File: config.mk
export PLATFORM = asap7
export DESIGN_NAME = instr_fetch
export DESIGN_NICKNAME = d
export VERILOG_FILES = /design/src/rtl/fetch_pkg.sv /design/src/rtl/fetch_skid_buf.sv /design/src/rtl/instr_fetch.sv
export SDC_FILE = /design/constraint.sdc
export NUM_CORES = 1
export LEC_CHECK = 0
export BUFFER_PORTS_ARGS = -buffer_cell BUFx3_ASAP7_75t_R
export CORE_MARGIN = 2.5
export CORE_UTILIZATION = 58
export CORNER = TC
export DETAILED_ROUTE_END_ITERATION = 16
export HOLD_SLACK_MARGIN = 5.0
export PLACE_DENSITY = 0.8
export SYNTH_ARGS = -nofsm -noshare
export SYNTH_HDL_FRONTEND = slang
export SYNTH_SLANG_ARGS = --single-unit
File: constraint.sdc
# times in ps, capacitances in fF
create_clock -name clk_i -period 340 [get_ports clk_i]
set_input_delay 0 -clock clk_i [delete_from_list [all_inputs] [get_ports clk_i]]
set_output_delay 0 -clock clk_i [all_outputs]
set_load 0.5 [all_outputs]
File: src/rtl/fetch_pkg.sv
// rtl/fetch_pkg.sv - shared types and constants for the instruction fetch stage
package fetch_pkg;

    localparam int PC_WIDTH    = 32;
    localparam int INSTR_BYTES = 4;
    localparam int INSTR_WIDTH = 32;

    typedef enum logic {
        RUN  = 1'b0,
        HALT = 1'b1
    } fetch_state_t;

    typedef struct packed {
        logic [PC_WIDTH-1:0]    pc;
        logic [INSTR_WIDTH-1:0] instr;
    } fetch_entry_t;

endpackage

File: src/rtl/fetch_skid_buf.sv
// rtl/fetch_skid_buf.sv - 2-entry FIFO of fetched {pc, instr} pairs
import fetch_pkg::*;

module fetch_skid_buf (
    input  logic         clk_i,
    input  logic         rst_i,
    input  logic         push_i,
    input  fetch_entry_t push_data_i,
    input  logic         pop_i,
    input  logic         flush_i,
    output logic [1:0]   count_o,
    output fetch_entry_t head_o
);

    fetch_entry_t mem_q [2];
    logic         head_q;
    logic [1:0]   count_q;
    logic         tail;

    // Tail slot is computed against the pre-pop head, so push+pop in one cycle is safe.
    assign tail = head_q ^ count_q[0];

    always_ff @(posedge clk_i) begin
        if (rst_i) begin
            mem_q[0] <= '0;
            mem_q[1] <= '0;
            head_q   <= 1'b0;
            count_q  <= 2'd0;
        end else if (flush_i) begin
            head_q   <= 1'b0;
            count_q  <= 2'd0;
        end else begin
            if (push_i) begin
                mem_q[tail] <= push_data_i;
            end
            if (pop_i) begin
                head_q <= ~head_q;
            end
            count_q <= count_q + {1'b0, push_i} - {1'b0, pop_i};
        end
    end

    assign count_o = count_q;
    assign head_o  = mem_q[head_q];

endmodule

File: src/rtl/instr_fetch.sv
// rtl/instr_fetch.sv - fetch stage: PC, IRAM issue, in-flight tracking and decode handshake
import fetch_pkg::*;

module instr_fetch #(
    parameter int          DATAWIDTH = 32,
    parameter int          ADDRWIDTH = 5,
    parameter logic [31:0] RESET_PC  = 32'h0000_0000
) (
    input  logic                 clk_i,
    input  logic                 rst_i,
    output logic [ADDRWIDTH-1:0] iram_addr_o,
    input  logic [DATAWIDTH-1:0] iram_data_i,
    input  logic                 halt_i,
    input  logic                 redirect_i,
    input  logic [31:0]          redirect_pc_i,
    output logic                 valid_o,
    input  logic                 ready_i,
    output logic [DATAWIDTH-1:0] instr_o,
    output logic [31:0]          pc_o
);

    fetch_state_t          state_q;
    logic [PC_WIDTH-1:0]   pc_q;
    logic [PC_WIDTH-1:0]   pc_d;
    logic                  inflight_q;
    logic [PC_WIDTH-1:0]   inflight_pc_q;
    logic [1:0]            count;
    logic [2:0]            occupancy;
    logic                  pop;
    logic                  issue;
    logic                  capture;
    fetch_entry_t          push_entry;
    fetch_entry_t          head;

    assign valid_o   = (count != 2'd0);
    assign pop       = valid_o & ready_i;
    // Slots that will be occupied once the in-flight read lands and the current pop retires.
    assign occupancy = {1'b0, count} + {2'b0, inflight_q} - {2'b0, pop};
    assign issue     = (state_q == RUN) && !halt_i && !redirect_i && (occupancy < 3'd2);
    assign capture   = inflight_q & ~redirect_i;

    assign push_entry.pc    = inflight_pc_q;
    assign push_entry.instr = iram_data_i;

    always_comb begin
        pc_d = pc_q;
        if (redirect_i) begin
            pc_d = redirect_pc_i & ~32'h3;
        end else if (issue) begin
            pc_d = pc_q + PC_WIDTH'(INSTR_BYTES);
        end
    end

    always_ff @(posedge clk_i) begin
        if (rst_i) begin
            state_q       <= RUN;
            pc_q          <= RESET_PC;
            inflight_q    <= 1'b0;
            inflight_pc_q <= '0;
        end else begin
            case (state_q)
                RUN:     if (halt_i)  state_q <= HALT;
                HALT:    if (!halt_i) state_q <= RUN;
                default: state_q <= RUN;
            endcase
            pc_q       <= pc_d;
            inflight_q <= issue;
            if (issue) begin
                inflight_pc_q <= pc_q;
            end
        end
    end

    fetch_skid_buf u_buf (
        .clk_i       (clk_i),
        .rst_i       (rst_i),
        .push_i      (capture),
        .push_data_i (push_entry),
        .pop_i       (pop),
        .flush_i     (redirect_i),
        .count_o     (count),
        .head_o      (head)
    );

    assign iram_addr_o = pc_q[ADDRWIDTH+1:2];
    assign instr_o     = head.instr;
    assign pc_o        = head.pc;

endmodule

==> qor.tcl, run 1 <==
set qor(maxCapViolCount) 0
set qor(tightest_slew_ps) 189
set qor(synth_comb_area_leader) {compound AO/OA/AOI/OAI gates}
set qor(floorplan.die.height_um) 20.1
set qor(grt_overflow_total) 0
set qor(pint_w) 0.00111
set qor(cts_setup_buffers) 0
set qor(grt_pass1_vias) 9625
set qor(clock_tree.root_cell) {BUFx4_ASAP7_75t_R}
set qor(wl_m3_um) 1620
set qor(finalNetCount) 1505
set qor(final_hold_vios) 0
set qor(floorplan.die_area_sq_um) 402
set qor(postRouteAntennaNets) 0
set qor(global_placer_s_final_weighted_congestion) 0.526
set qor(aggregate_global_route_resource_usage) 0.0909
set qor(ys_async_sr_fraction) 0
set qor(detailroute.via_count) 10900
set qor(detailed_place_hpwl_um) 1860
set qor(synth.distinct_cells) 30
set qor(ys_seq_area_frac) 0.421
set qor(drc) 0
set qor(cts_htree_levels) 4
set qor(cp-start-kind) {register}
set qor(swShare) 0.242
set qor(critPathCaptureType) {register}
set qor(period_minus_slack_ps) 333
set qor(static_leak_nw) 178
set qor(synth_xor_xnor_area_share) 0.00610
set qor(synth.top_cell.area_share) 0.421
set qor(cts.sinks) 190
set qor(post_synth.cell_area_avg_sq_um) 0.129
set qor(dominantRegCellSynth) {DFFHQNx1_ASAP7_75t_R}
set qor(tritoncts) {built}
set qor(count_of_boundary_i_o_pins) 139
set qor(synth.area.top_cells) {DFFHQNx1_ASAP7_75t_R 42%, OA21x2_ASAP7_75t_R 12%, OAI21x1_ASAP7_75t_R 8.6%}
set qor(cp.arrival_ps) 405
set qor(dr_wl_m4_um) 357
set qor(pwr_density_cell_mw_per_mm2) 8480
set qor(wire_length_of_the_first_global_routing_pass_um) 4880
set qor(clk_pin_slew_worst_paths_ps) 18
set qor(rsz0062_at_grt) {false}
set qor(clock_group_share_of_total_power) 0.385
set qor(path_max_fanout) 12
set qor(synthToLayoutAreaGrowth_pct) 31.0
set qor(hp-class) {in2reg}
set qor(postSynthCellCount) 1019
set qor(finalMaxSlewViolations) 0
set qor(wire_per_inst_um) 2.08
set qor(pwr-share-comb) 0.131
set qor(synthDominantAreaCellType) {DFFHQNx1_ASAP7_75t_R}
set qor(fmaxAchievable_mhz) 3010
set qor(ys_seq_elements) 190
set qor(synth_adder_area_share) 0
set qor(fp-row-count) 55
set qor(cts_inserted_buffers) 17
set qor(die_w_um) 20.1
set qor(multi_input_comb_area_sq_um) 64.3
set qor(finalCoreUtilization) 0.772
set qor(initialDrtViolationCount) 260
set qor(firstDrtPassIters) 6
set qor(outcome) {finished, final reports clean}
set qor(required_time_at_the_endpoint_of_the_critical_path_ps) 412
set qor(fillCellCount) 966
set qor(fin_crit_sh) 0.979
set qor(synth.cell_area_sq_um) 131
set qor(path_class) {reg2reg}
set qor(via_per_inst) 7.01
set qor(detail_route.wirelength.m2_um) 1170
set qor(finalSetupViolCount) 0
set qor(relSlewSlack) 0.410
set qor(routed_wirelength_um) 3250
set qor(portBuffers) 134
set qor(ff_latch_area_sq_um) 55.4
set qor(floorplan.core_area_sq_um) 223
set qor(clkLatencyLatePin_ps) 87
set qor(power.sequential.fraction) 0.484
set qor(timing.clock.skew_ps) 6.81
set qor(yosys.area_share.simple) 0.174
set qor(p_sw_w) 0.000354
set qor(grt_start_max_net_pins) 125
set qor(max-clock-path-buffers) 2
set qor(synthesis.yosys.warnings) 1
set qor(floorplan.initialDensity) 0.590
set qor(synth_compound_area_frac) 0.310
set qor(peak_supply_drop_v) 0.00372
set qor(final.setup.tns_ps) 0
set qor(num_antenna_cells) 0
set qor(fraction_of_layout_cells_with_a_size_suffix_above_1) 0.503
[cells by family after synthesis]
kind of cell | Yosys count
flops | 190
buf+inv | 197
xor+xnor | 5
other cells | 1
simple gates | 253
compound gates | 373
[cell usage after synthesis (2+ instances only)]
cell / instances
AND2x2_ASAP7_75t_R: 8
OR2x2_ASAP7_75t_R: 7
AOI211x1_ASAP7_75t_R: 4
AND3x1_ASAP7_75t_R: 5
NAND2x1_ASAP7_75t_R: 100
BUFx2_ASAP7_75t_R: 94
OA21x2_ASAP7_75t_R: 149
NOR3x1_ASAP7_75t_R: 4
OR3x1_ASAP7_75t_R: 81
BUFx6f_ASAP7_75t_R: 2
OA211x2_ASAP7_75t_R: 30
AOI21x1_ASAP7_75t_R: 11
OAI21x1_ASAP7_75t_R: 97
AO22x1_ASAP7_75t_R: 17
AOI22x1_ASAP7_75t_R: 2
OR4x1_ASAP7_75t_R: 17
NOR2x1_ASAP7_75t_R: 25
XOR2x2_ASAP7_75t_R: 4
INVx1_ASAP7_75t_R: 99
AO32x1_ASAP7_75t_R: 21
AO21x1_ASAP7_75t_R: 41
OR5x1_ASAP7_75t_R: 4
DFFHQNx1_ASAP7_75t_R: 190
[metal layers]
metal / up-vias / global-route usage / share of wire
M1: 4312 / - / -
M3: 769 / 0.180 / 0.50
M4: 118 / 0.0270 / 0.11
M7: - / 0 / 0
M6: 0 / 0 / 0
M5: 2 / 0.0206 / 0.030
M2: 5735 / 0.213 / 0.36
[final cells by class]
class                           count  share of cell area
Multi-Input combinational cell    631               0.374
Clock buffer                       23              0.0279
Clock inverter                      9             0.00483
Inverter                           99              0.0252
Timing Repair Buffer              495               0.227
Tie cell                            2            0.000508
Tap cell                          110              0.0186
Sequential cell                   190               0.322
[final timing paths]
path / slack [ps] / cells after the start / end / startpoint
max: 7 / 7 / pc_q[28]$_SDFFE_PP0P_ / pc_q[5]$_SDFFE_PP0P_
max reg2reg: 7 / 7 / pc_q[28]$_SDFFE_PP0P_ / pc_q[5]$_SDFFE_PP0P_
min reg2reg: 53 / 1 / u_buf.mem_q[0][41]$_SDFFCE_PN0P_ / inflight_pc_q[9]$_SDFFE_PP0P_
min: 10 / 6 / u_buf.mem_q[0][20]$_SDFFCE_PN0P_ / iram_data_i[20]
[state kept, by name (all words and copies together) (netlist names), named ones only]
| register | count |
|---|---|
| inflight_pc_q | 30 |
| inflight_q | 1 |
| pc_q | 30 |
| state_q | 1 |
| u_buf.count_o | 2 |
| u_buf.head_q | 1 |
| u_buf.mem_q | 124 |
[what timing repair did]
item,CTS,global route
setup endpoints to repair,0,36
gates resized for setup,0,1
hold buffers,249,79
endpoints found under the hold margin,100,27
[critical path: stages, from the launching register on]
cell and delay [ps]:
DFFHQNx1_ASAP7_75t_R 57, OR5x1_ASAP7_75t_R 72, OR4x2_ASAP7_75t_R 74, BUFx3_ASAP7_75t_R 35, OAI21x1_ASAP7_75t_R 14, AND3x1_ASAP7_75t_R 26
OA21x2_ASAP7_75t_R 22, BUFx2_ASAP7_75t_R 18
[metrics by stage]
stage / worst slack (ps) / instances / power (W) / area (sq um) / hold slack [ps]
2_1_floorplan: 26.7 / 1020 / 0.000817 / 132 / 6.05
3_3_place_gp: 29.3 / 1199 / 0.000856 / 143 / 17.8
3_5_place_dp: 27.3 / 1199 / 0.000857 / 143 / 17.4
4_1_cts: 11.8 / 1480 / 0.00144 / 166 / -51.1
5_1_grt: 1.28 / 1559 / 0.00149 / 172 / 6.39
6_report: 7.25 / 1559 / 0.00146 / 172 / 9.59
[layout by cell type, fill, tap and decap left out, drive strengths merged, types with 11 or more instances in the layout]
master / count
BUF: 518
DFFHQN: 190
OA21: 149
INV: 108
NAND2: 100
OAI21: 97
OR3: 81
AO21: 41
OA211: 30
NOR2: 25
AO32: 21
OR4: 18
AO22: 17
AOI21: 11
[power by group through the flow]
| stage | clock (W) | sequential, W | combinational (W) |
|---|---|---|---|
| after floorplan | 0 | 0.000727 | 0.0000899 |
| final | 0.000562 | 0.000707 | 0.000191 |
| after CTS | 0.000563 | 0.000707 | 0.000172 |
| after global routing | 0.000581 | 0.000707 | 0.000199 |
| after global placement | 0 | 0.000730 | 0.000126 |
| after detailed placement | 0 | 0.000730 | 0.000127 |
Note: power is estimated with default switching activity, not from simulation.
==> run 2, diff against run 1 <==
--- a/config.mk
+++ b/config.mk
@@ -5,13 +5,15 @@
 export SDC_FILE = /design/constraint.sdc
 export NUM_CORES = 1
 export LEC_CHECK = 0
+export ABC_AREA = 1
 export BUFFER_PORTS_ARGS = -buffer_cell BUFx3_ASAP7_75t_R
 export CORE_MARGIN = 2.5
-export CORE_UTILIZATION = 58
+export CORE_UTILIZATION = 45
 export CORNER = TC
+export CTS_CLUSTER_SIZE = 10
 export DETAILED_ROUTE_END_ITERATION = 16
 export HOLD_SLACK_MARGIN = 5.0
-export PLACE_DENSITY = 0.8
+export PLACE_DENSITY = 0.64
 export SYNTH_ARGS = -nofsm -noshare
 export SYNTH_HDL_FRONTEND = slang
 export SYNTH_SLANG_ARGS = --single-unit
==> qor.tcl, run 2 <==
set qor(fmaxAchievable_mhz) 3190 ;# was 3010 MHz
set qor(synth.top_cell.area_share) 0.423 ;# was 0.421
set qor(detail_route.wirelength.m2_um) 1260 ;# was 1170 um
set qor(count_of_boundary_i_o_pins) 139 ;# unchanged
set qor(wire_per_inst_um) 1.91 ;# was 2.08 um
set qor(ff2ff_setup_slack_ps) 27 ;# was 7 ps
set qor(tightest_slew_ps) 182 ;# was 189 ps
set qor(multi_input_comb_area_sq_um) 60.9 ;# was 64.3 sq um
set qor(floorplan.die.height_um) 22.1 ;# was 20.1 um
set qor(clkLatencyLatePin_ps) 87 ;# about the same
set qor(fillCellCount) 1537 ;# was 966
set qor(outcome) {finished, final reports clean} ;# unchanged
set qor(fin_crit_sh) 0.922 ;# was 0.979
set qor(cp.arrival_ps) 314 ;# was 405 ps
set qor(critPathCaptureType) {output port} ;# was register
set qor(path_class) {reg2out} ;# was reg2reg
set qor(synthToLayoutAreaGrowth_pct) 32.8 ;# was 31.0%
set qor(aggregate_global_route_resource_usage) 0.0757 ;# was 0.0909
set qor(final.setup.tns_ps) 0 ;# unchanged
set qor(path_max_fanout) 44 ;# was 12
set qor(relSlewSlack) 0.431 ;# was 0.410
set qor(num_antenna_cells) 0 ;# unchanged
set qor(die_w_um) 22.1 ;# was 20.1 um
set qor(largest_register) {u_buf.mem_q} ;# unchanged
set qor(postSynthCellCount) 1044 ;# was 1019
set qor(final_hold_vios) 0 ;# unchanged
set qor(finalMaxSlewViolations) 0 ;# unchanged
set qor(maxCapViolCount) 0 ;# unchanged
set qor(synthDominantAreaCellType) {DFFHQNx1_ASAP7_75t_R} ;# unchanged
set qor(postRouteAntennaNets) 0 ;# unchanged
set qor(dr_wl_m4_um) 255 ;# was 357 um
set qor(max-clock-path-buffers) 2 ;# unchanged
set qor(largest_registers) {u_buf.mem_q: 124 flops, inflight_pc_q: 30 flops, pc_q: 30 flops} ;# unchanged
set qor(global_placer_s_final_weighted_congestion) 0.529 ;# was 0.526
set qor(required_time_at_the_endpoint_of_the_critical_path_ps) 340 ;# was 412 ps
set qor(portBuffers) 134 ;# unchanged
set qor(fraction_of_layout_cells_with_a_size_suffix_above_1) 0.415 ;# was 0.503
set qor(static_leak_nw) 164 ;# was 178 nW
set qor(synth.area.top_cells) {DFFHQNx1_ASAP7_75t_R 42%, AO32x1_ASAP7_75t_R 11%, NOR2x1_ASAP7_75t_R 7.9%} ;# was DFFHQNx1_ASAP7_75t_R 42%, OA21x2_ASAP7_75t_R 12%, OAI21x1_ASAP7_75t_R 8.6%
set qor(detailroute.via_count) 10500 ;# was 10900
set qor(final_common_cell) {BUFx2_ASAP7_75t_R} ;# unchanged
set qor(routed_wirelength_um) 3100 ;# was 3250 um
set qor(pwr_density_cell_mw_per_mm2) 8810 ;# was 8480 mW/mm^2
set qor(power_w) 0.00153 ;# was 0.00146 W
set qor(ys_seq_area_frac) 0.423 ;# was 0.421
set qor(drc) 0 ;# unchanged
set qor(synth.cell_area_sq_um) 131 ;# about the same
set qor(detailed_place_hpwl_um) 1970 ;# was 1860 um
set qor(finalNetCount) 1554 ;# was 1505
set qor(yosys-top-cells-count) {190 x DFFHQNx1_ASAP7_75t_R, 172 x INVx1_ASAP7_75t_R, 124 x AO32x1_ASAP7_75t_R} ;# was 190 x DFFHQNx1_ASAP7_75t_R, 149 x OA21x2_ASAP7_75t_R, 100 x NAND2x1_ASAP7_75t_R
set qor(cts-resized-gates) 0 ;# unchanged
set qor(synthMostInstantiatedCell) {DFFHQNx1_ASAP7_75t_R} ;# unchanged
set qor(ff_latch_area_sq_um) 55.4 ;# unchanged
set qor(routed.top_layer) {M5}
set qor(via_per_inst) 6.50 ;# was 7.01
set qor(wire_length_of_the_first_global_routing_pass_um) 4810 ;# was 4880 um
set qor(ctsHoldBuffers) 256 ;# was 249
set qor(synth.distinct_cells) 28 ;# was 30
set qor(fp-row-count) 62 ;# was 55
set qor(grt_overflow_total) 0 ;# unchanged
set qor(post_synth.cell_area_avg_sq_um) 0.126 ;# was 0.129 sq um
set qor(floorplan.core_area_sq_um) 285 ;# was 223 sq um
set qor(ys_seq_elements) 190 ;# unchanged
set qor(clock_tree.root_cell) {BUFx4_ASAP7_75t_R} ;# unchanged
set qor(cts.sinks) 190 ;# unchanged
set qor(layout_common_cells) {351 x BUFx2_ASAP7_75t_R, 189 x DFFHQNx1_ASAP7_75t_R, 172 x INVx1_ASAP7_75t_R, 148 x BUFx3_ASAP7_75t_R, 124 x AO32x1_ASAP7_75t_R} ;# was 330 x BUFx2_ASAP7_75t_R, 189 x DFFHQNx1_ASAP7_75t_R, 158 x BUFx3_ASAP7_75t_R, 149 x OA21x2_ASAP7_75t_R, 100 x NAND2x1_ASAP7_75t_R
set qor(cp-start-kind) {register} ;# unchanged
set qor(floorplan.die_area_sq_um) 487 ;# was 402 sq um
set qor(hp-class) {in2reg} ;# unchanged
set qor(largest_reg_flops) 124 ;# unchanged
set qor(peak_supply_drop_v) 0.00371 ;# was 0.00372 V
set qor(grt_pass1_vias) 9368 ;# was 9625
set qor(dominantRegCellSynth) {DFFHQNx1_ASAP7_75t_R} ;# unchanged
set qor(ys_async_sr_fraction) 0 ;# unchanged
set qor(timing.clock.skew_ps) 6.53 ;# was 6.81 ps
set qor(wl_m3_um) 1530 ;# was 1620 um
set qor(firstDrtPassIters) 4 ;# was 6
set qor(cts_htree_levels) 4 ;# unchanged
set qor(clk_pin_slew_worst_paths_ps) 18 ;# about the same
set qor(synthesis.yosys.warnings) 1 ;# unchanged
set qor(initialDrtViolationCount) 172 ;# was 260
set qor(period_minus_slack_ps) 314 ;# was 333 ps
set qor(dp_worst_setup_slack_ps) 33.5 ;# was 27.3 ps
set qor(tritoncts) {built} ;# unchanged
set qor(cts_inserted_buffers) 17 ;# unchanged
set qor(floorplan.initialDensity) 0.460 ;# was 0.590
set qor(finalSetupViolCount) 0 ;# unchanged
set qor(rsz0062_at_grt) {false} ;# unchanged
set qor(post-route-worst-setup-slack_ps) 26.5 ;# was 7.25 ps
set qor(grt_start_max_net_pins) 81 ;# was 125
set qor(cts_setup_buffers) 0 ;# unchanged
[run 2: changes by cell type in the layout (fill, tap and decap cells not counted), moves of 30 or more]
| cell | before | now |
|---|---|---|
| NOR2x1_ASAP7_75t_R | 25 | 118 |
| INVx1_ASAP7_75t_R | 98 | 172 |
| OR3x1_ASAP7_75t_R | 81 | 2 |
| OA21x2_ASAP7_75t_R | 149 | 47 |
| AO32x1_ASAP7_75t_R | 21 | 124 |
| AOI21x1_ASAP7_75t_R | 11 | 49 |
| OAI21x1_ASAP7_75t_R | 97 | 19 |
| OA211x2_ASAP7_75t_R | 30 | 0 |
| AO21x1_ASAP7_75t_R | 41 | 85 |
[run 2: layer usage]
layer  up-vias  GRT usage
M1        4367          -
M2        5618      0.174
M3         483      0.153
M4          75     0.0251
M5           0     0.0150
M6           0          0
M7           -          0
[run 2: cell families after synthesis]
family                 synth area share
AO/OA/AOI/OAI                     0.271
buffers and inverters             0.113
other                          0.000334
XOR/XNOR                         0.0171
flip-flops                        0.423
AND/OR/NAND/NOR                   0.176
[run 2: layout make-up]
type,count,area share
Clock inverter,6,0.00343
Tap cell,124,0.0208
Clock buffer,26,0.0351
Multi-Input combinational cell,590,0.350
Tie cell,2,0.000503
Inverter,182,0.0471
Sequential cell,190,0.318
Timing Repair Buffer,502,0.225
[run 2: worst paths after layout]
kind / start / endpoint / cells past startpoint
max: register / instr_o[19] / 4
min: ready_i / u_buf.count_o[1]$_SDFF_PP0_ / 6
max reg2reg: u_buf.count_o[0]$_SDFF_PP0_ / pc_q[6]$_SDFFE_PP0P_ / 11
min reg2reg: inflight_pc_q[21]$_SDFFE_PP0P_ / inflight_pc_q[21]$_SDFFE_PP0P_ / 1
[run 2: power by group]
part | switching, W | internal, W | total (W)
registers | 0.0000171 | 0.000683 | 0.000700
clock network | 0.000253 | 0.000392 | 0.000645
logic | 0.0000835 | 0.000106 | 0.000189
total | 0.000354 | 0.00118 | 0.00153
[run 2: stage by stage]
stage,std cells,instance area (sq um),hold WS [ps],util
floorplan,1045,131,5.27,-
global placement,1241,142,23.3,0.498
detailed placement,1241,142,23.8,0.498
CTS,1529,167,-56.0,0.588
global route,1622,174,6.63,0.611
finish,1622,174,10.5,0.611
[run 2: worst max-delay path: stages, from the launching register on]
cell	delay, ps
DFFHQNx3_ASAP7_75t_R	66
BUFx3_ASAP7_75t_R	64
NOR2x1_ASAP7_75t_R	29
AO21x1_ASAP7_75t_R	29
BUFx3_ASAP7_75t_R	19
==> run 3, diff against run 2 <==
--- a/config.mk
+++ b/config.mk
@@ -14,6 +14,8 @@
 export DETAILED_ROUTE_END_ITERATION = 16
 export HOLD_SLACK_MARGIN = 5.0
 export PLACE_DENSITY = 0.64
+export RECOVER_POWER = 25
+export REMOVE_ABC_BUFFERS = 1
 export SYNTH_ARGS = -nofsm -noshare
 export SYNTH_HDL_FRONTEND = slang
 export SYNTH_SLANG_ARGS = --single-unit
==> qor.tcl, run 3 (synthesis results as in run 2) <==
set qor(initialDrtViolationCount) 175 ;# was 172
set qor(aggregate_global_route_resource_usage) 0.0761 ;# was 0.0757
set qor(fraction_of_layout_cells_with_a_size_suffix_above_1) 0.416 ;# was 0.415
set qor(grt_pass1_vias) 9455 ;# was 9368
set qor(clock_group_share_of_total_power) 0.378 ;# was 0.420
set qor(num_antenna_cells) 0 ;# unchanged
set qor(finalMaxSlewViolations) 0 ;# unchanged
set qor(max-clock-path-buffers) 2 ;# unchanged
set qor(die_w_um) 22.1 ;# unchanged
set qor(clkLatencyLatePin_ps) 87 ;# about the same
set qor(via_per_inst) 6.59 ;# was 6.50
set qor(wire_per_inst_um) 1.93 ;# was 1.91 um
set qor(finalNetCount) 1561 ;# was 1554
set qor(floorplan.initialDensity) 0.460 ;# unchanged
set qor(cts.sinks) 190 ;# unchanged
set qor(cts_inserted_buffers) 17 ;# unchanged
set qor(ff_latch_area_sq_um) 55.4 ;# unchanged
set qor(pint_w) 0.00108 ;# was 0.00118 W
set qor(period_minus_slack_ps) 328 ;# was 314 ps
set qor(placed_cells_incl_taps) 1240 ;# was 1241
set qor(multi_input_comb_area_sq_um) 60.9 ;# unchanged
set qor(cts_htree_levels) 4 ;# unchanged
set qor(detailed_place_hpwl_um) 1950 ;# was 1970 um
set qor(fillCellCount) 1521 ;# was 1537
set qor(swShare) 0.246 ;# was 0.230
set qor(floorplan.die.height_um) 22.1 ;# unchanged
set qor(postRouteAntennaNets) 0 ;# unchanged
set qor(clk_pin_slew_worst_paths_ps) 19 ;# was 18 ps
set qor(outcome) {finished, final reports clean} ;# unchanged
set qor(count_of_boundary_i_o_pins) 139 ;# unchanged
set qor(fmaxAchievable_mhz) 3040 ;# was 3190 MHz
set qor(path_class) {reg2out} ;# unchanged
set qor(portBuffers) 134 ;# unchanged
set qor(final_hold_vios) 0 ;# unchanged
set qor(critPathCaptureType) {output port} ;# unchanged
set qor(synthToLayoutAreaGrowth_pct) 32.4 ;# was 32.8%
set qor(cp-start-kind) {register} ;# unchanged
set qor(relSlewSlack) 0.385 ;# was 0.431
set qor(routed_wirelength_um) 3150 ;# was 3100 um
set qor(grt_start_max_net_pins) 93 ;# was 81
set qor(timing.clock.skew_ps) 7.19 ;# was 6.53 ps
set qor(hp-class) {in2reg} ;# unchanged
set qor(floorplan.die_area_sq_um) 487 ;# unchanged
set qor(floorplan.core_area_sq_um) 285 ;# unchanged
set qor(cp.arrival_ps) 328 ;# was 314 ps
set qor(drc) 0 ;# unchanged
set qor(fin_crit_sh) 0.966 ;# was 0.922
set qor(dp_worst_setup_slack_ps) 45.0 ;# was 33.5 ps
set qor(detailroute.via_count) 10700 ;# was 10500
set qor(pwr-share-comb) 0.135 ;# was 0.123
set qor(tritoncts) {built} ;# unchanged
set qor(finalSetupViolCount) 0 ;# unchanged
set qor(post-route-worst-setup-slack_ps) 11.6 ;# was 26.5 ps
set qor(power.sequential.fraction) 0.487 ;# was 0.456
set qor(largest_register) {u_buf.mem_q} ;# unchanged
set qor(pwr_density_cell_mw_per_mm2) 8260 ;# was 8810 mW/mm^2
set qor(fp-row-count) 62 ;# unchanged
set qor(static_leak_nw) 161 ;# was 164 nW
set qor(wire_length_of_the_first_global_routing_pass_um) 4810 ;# about the same
set qor(maxCapViolCount) 0 ;# unchanged
set qor(p_sw_w) 0.000353 ;# was 0.000354 W
set qor(required_time_at_the_endpoint_of_the_critical_path_ps) 340 ;# about the same
set qor(largest_registers) {u_buf.mem_q: 124 flops, inflight_pc_q: 30 flops, pc_q: 30 flops} ;# unchanged
set qor(layout_common_cells) {362 x BUFx2_ASAP7_75t_R, 189 x DFFHQNx1_ASAP7_75t_R, 173 x INVx1_ASAP7_75t_R, 140 x BUFx3_ASAP7_75t_R, 124 x AO32x1_ASAP7_75t_R} ;# was 351 x BUFx2_ASAP7_75t_R, 189 x DFFHQNx1_ASAP7_75t_R, 172 x INVx1_ASAP7_75t_R, 148 x BUFx3_ASAP7_75t_R, 124 x AO32x1_ASAP7_75t_R
set qor(rsz0062_at_grt) {false} ;# unchanged
set qor(path_max_fanout) 92 ;# was 44
set qor(firstDrtPassIters) 4 ;# unchanged
set qor(global_placer_s_final_weighted_congestion) 0.562 ;# was 0.529
set qor(fin_cells) 1627 ;# was 1622
set qor(peak_supply_drop_v) 0.00378 ;# was 0.00371 V
set qor(largest_reg_flops) 124 ;# unchanged
set qor(clock_tree.root_cell) {BUFx4_ASAP7_75t_R} ;# unchanged
set qor(final_common_cell) {BUFx2_ASAP7_75t_R} ;# unchanged
set qor(tightest_slew_ps) 197 ;# was 182 ps
set qor(grt_overflow_total) 0 ;# unchanged
[run 3: cell types whose count changed in the layout (fill, tap and decap cells not counted), moves of 2 or more]
| cell | delta |
|---|---|
| INVx5_ASAP7_75t_R | -2 |
| CKINVDCx5p33_ASAP7_75t_R | +2 |
| BUFx3_ASAP7_75t_R | -8 |
| BUFx24_ASAP7_75t_R | -4 |
| BUFx2_ASAP7_75t_R | +11 |
| BUFx6f_ASAP7_75t_R | +3 |
[run 3: area by class of cell]
| class | count | area share |
|---|---|---|
| multi-input cells | 590 | 0.351 |
| flip-flops and latches | 190 | 0.319 |
| repair buffers | 509 | 0.228 |
| inverters | 182 | 0.0471 |
| clock buffers | 22 | 0.0261 |
| well taps | 124 | 0.0208 |
| clock inverters | 8 | 0.00706 |
| tie cells | 2 | 0.000504 |
[run 3: worst paths after layout]
check	endpoint	depth (start not counted)	startpoint	slack, ps
setup reg to reg	pc_q[15]$_SDFFE_PP0P_	10	u_buf.count_o[0]$_SDFF_PP0_	18
setup / recovery	instr_o[25]	4	register	12
hold / removal	u_buf.count_o[0]$_SDFF_PP0_	6	redirect_i	7
hold reg to reg	inflight_pc_q[18]$_SDFFE_PP0P_	1	inflight_pc_q[18]$_SDFFE_PP0P_	52
[run 3: critical path, cell delays in order (launching register included)]
cell,delay [ps]
DFFHQNx3_ASAP7_75t_R,65
BUFx6f_ASAP7_75t_R,54
NOR2x1_ASAP7_75t_R,30
AO21x1_ASAP7_75t_R,30
BUFx3_ASAP7_75t_R,21
[run 3: timing repair]
action,CTS,global route
hold endpoints to repair,107,35
hold buffers,259,98
gates resized for setup,0,0
setup buffers,0,0
[run 3: power by group through the flow]
stage                     registers, W  clock network [W]  logic (W)
after CTS                     0.000700           0.000554   0.000173
final                         0.000699           0.000542   0.000193
after detailed placement      0.000723                  0   0.000126
after global routing          0.000699           0.000572   0.000204
after floorplan               0.000721                  0  0.0000765
after global placement        0.000723                  0   0.000126
[run 3: layer usage]
layer | routed length, um | track usage | vias to the layer above
M1 | - | - | 4379
M2 | 1250 | 0.174 | 5735
M3 | 1540 | 0.155 | 535
M7 | 0 | 0 | -
M6 | 0 | 0 | 0
M4 | 288 | 0.0254 | 80
M5 | 76 | 0.0146 | 0
[run 3: metrics by stage]
| step | TNS [ps] | hold WS (ps) | instance area (sq um) | power, W | utilization |
|---|---|---|---|---|---|
| CTS | 0 | -53.4 | 167 | 0.00143 | 0.585 |
| finish | 0 | 7.08 | 174 | 0.00143 | 0.610 |
| detailed placement | 0 | 23.8 | 142 | 0.000849 | 0.498 |
| global route | 0 | 6.03 | 174 | 0.00147 | 0.610 |
| floorplan | -24093 | -5.29 | 125 | 0.000798 | - |
| global placement | 0 | 23.6 | 142 | 0.000849 | 0.498 |
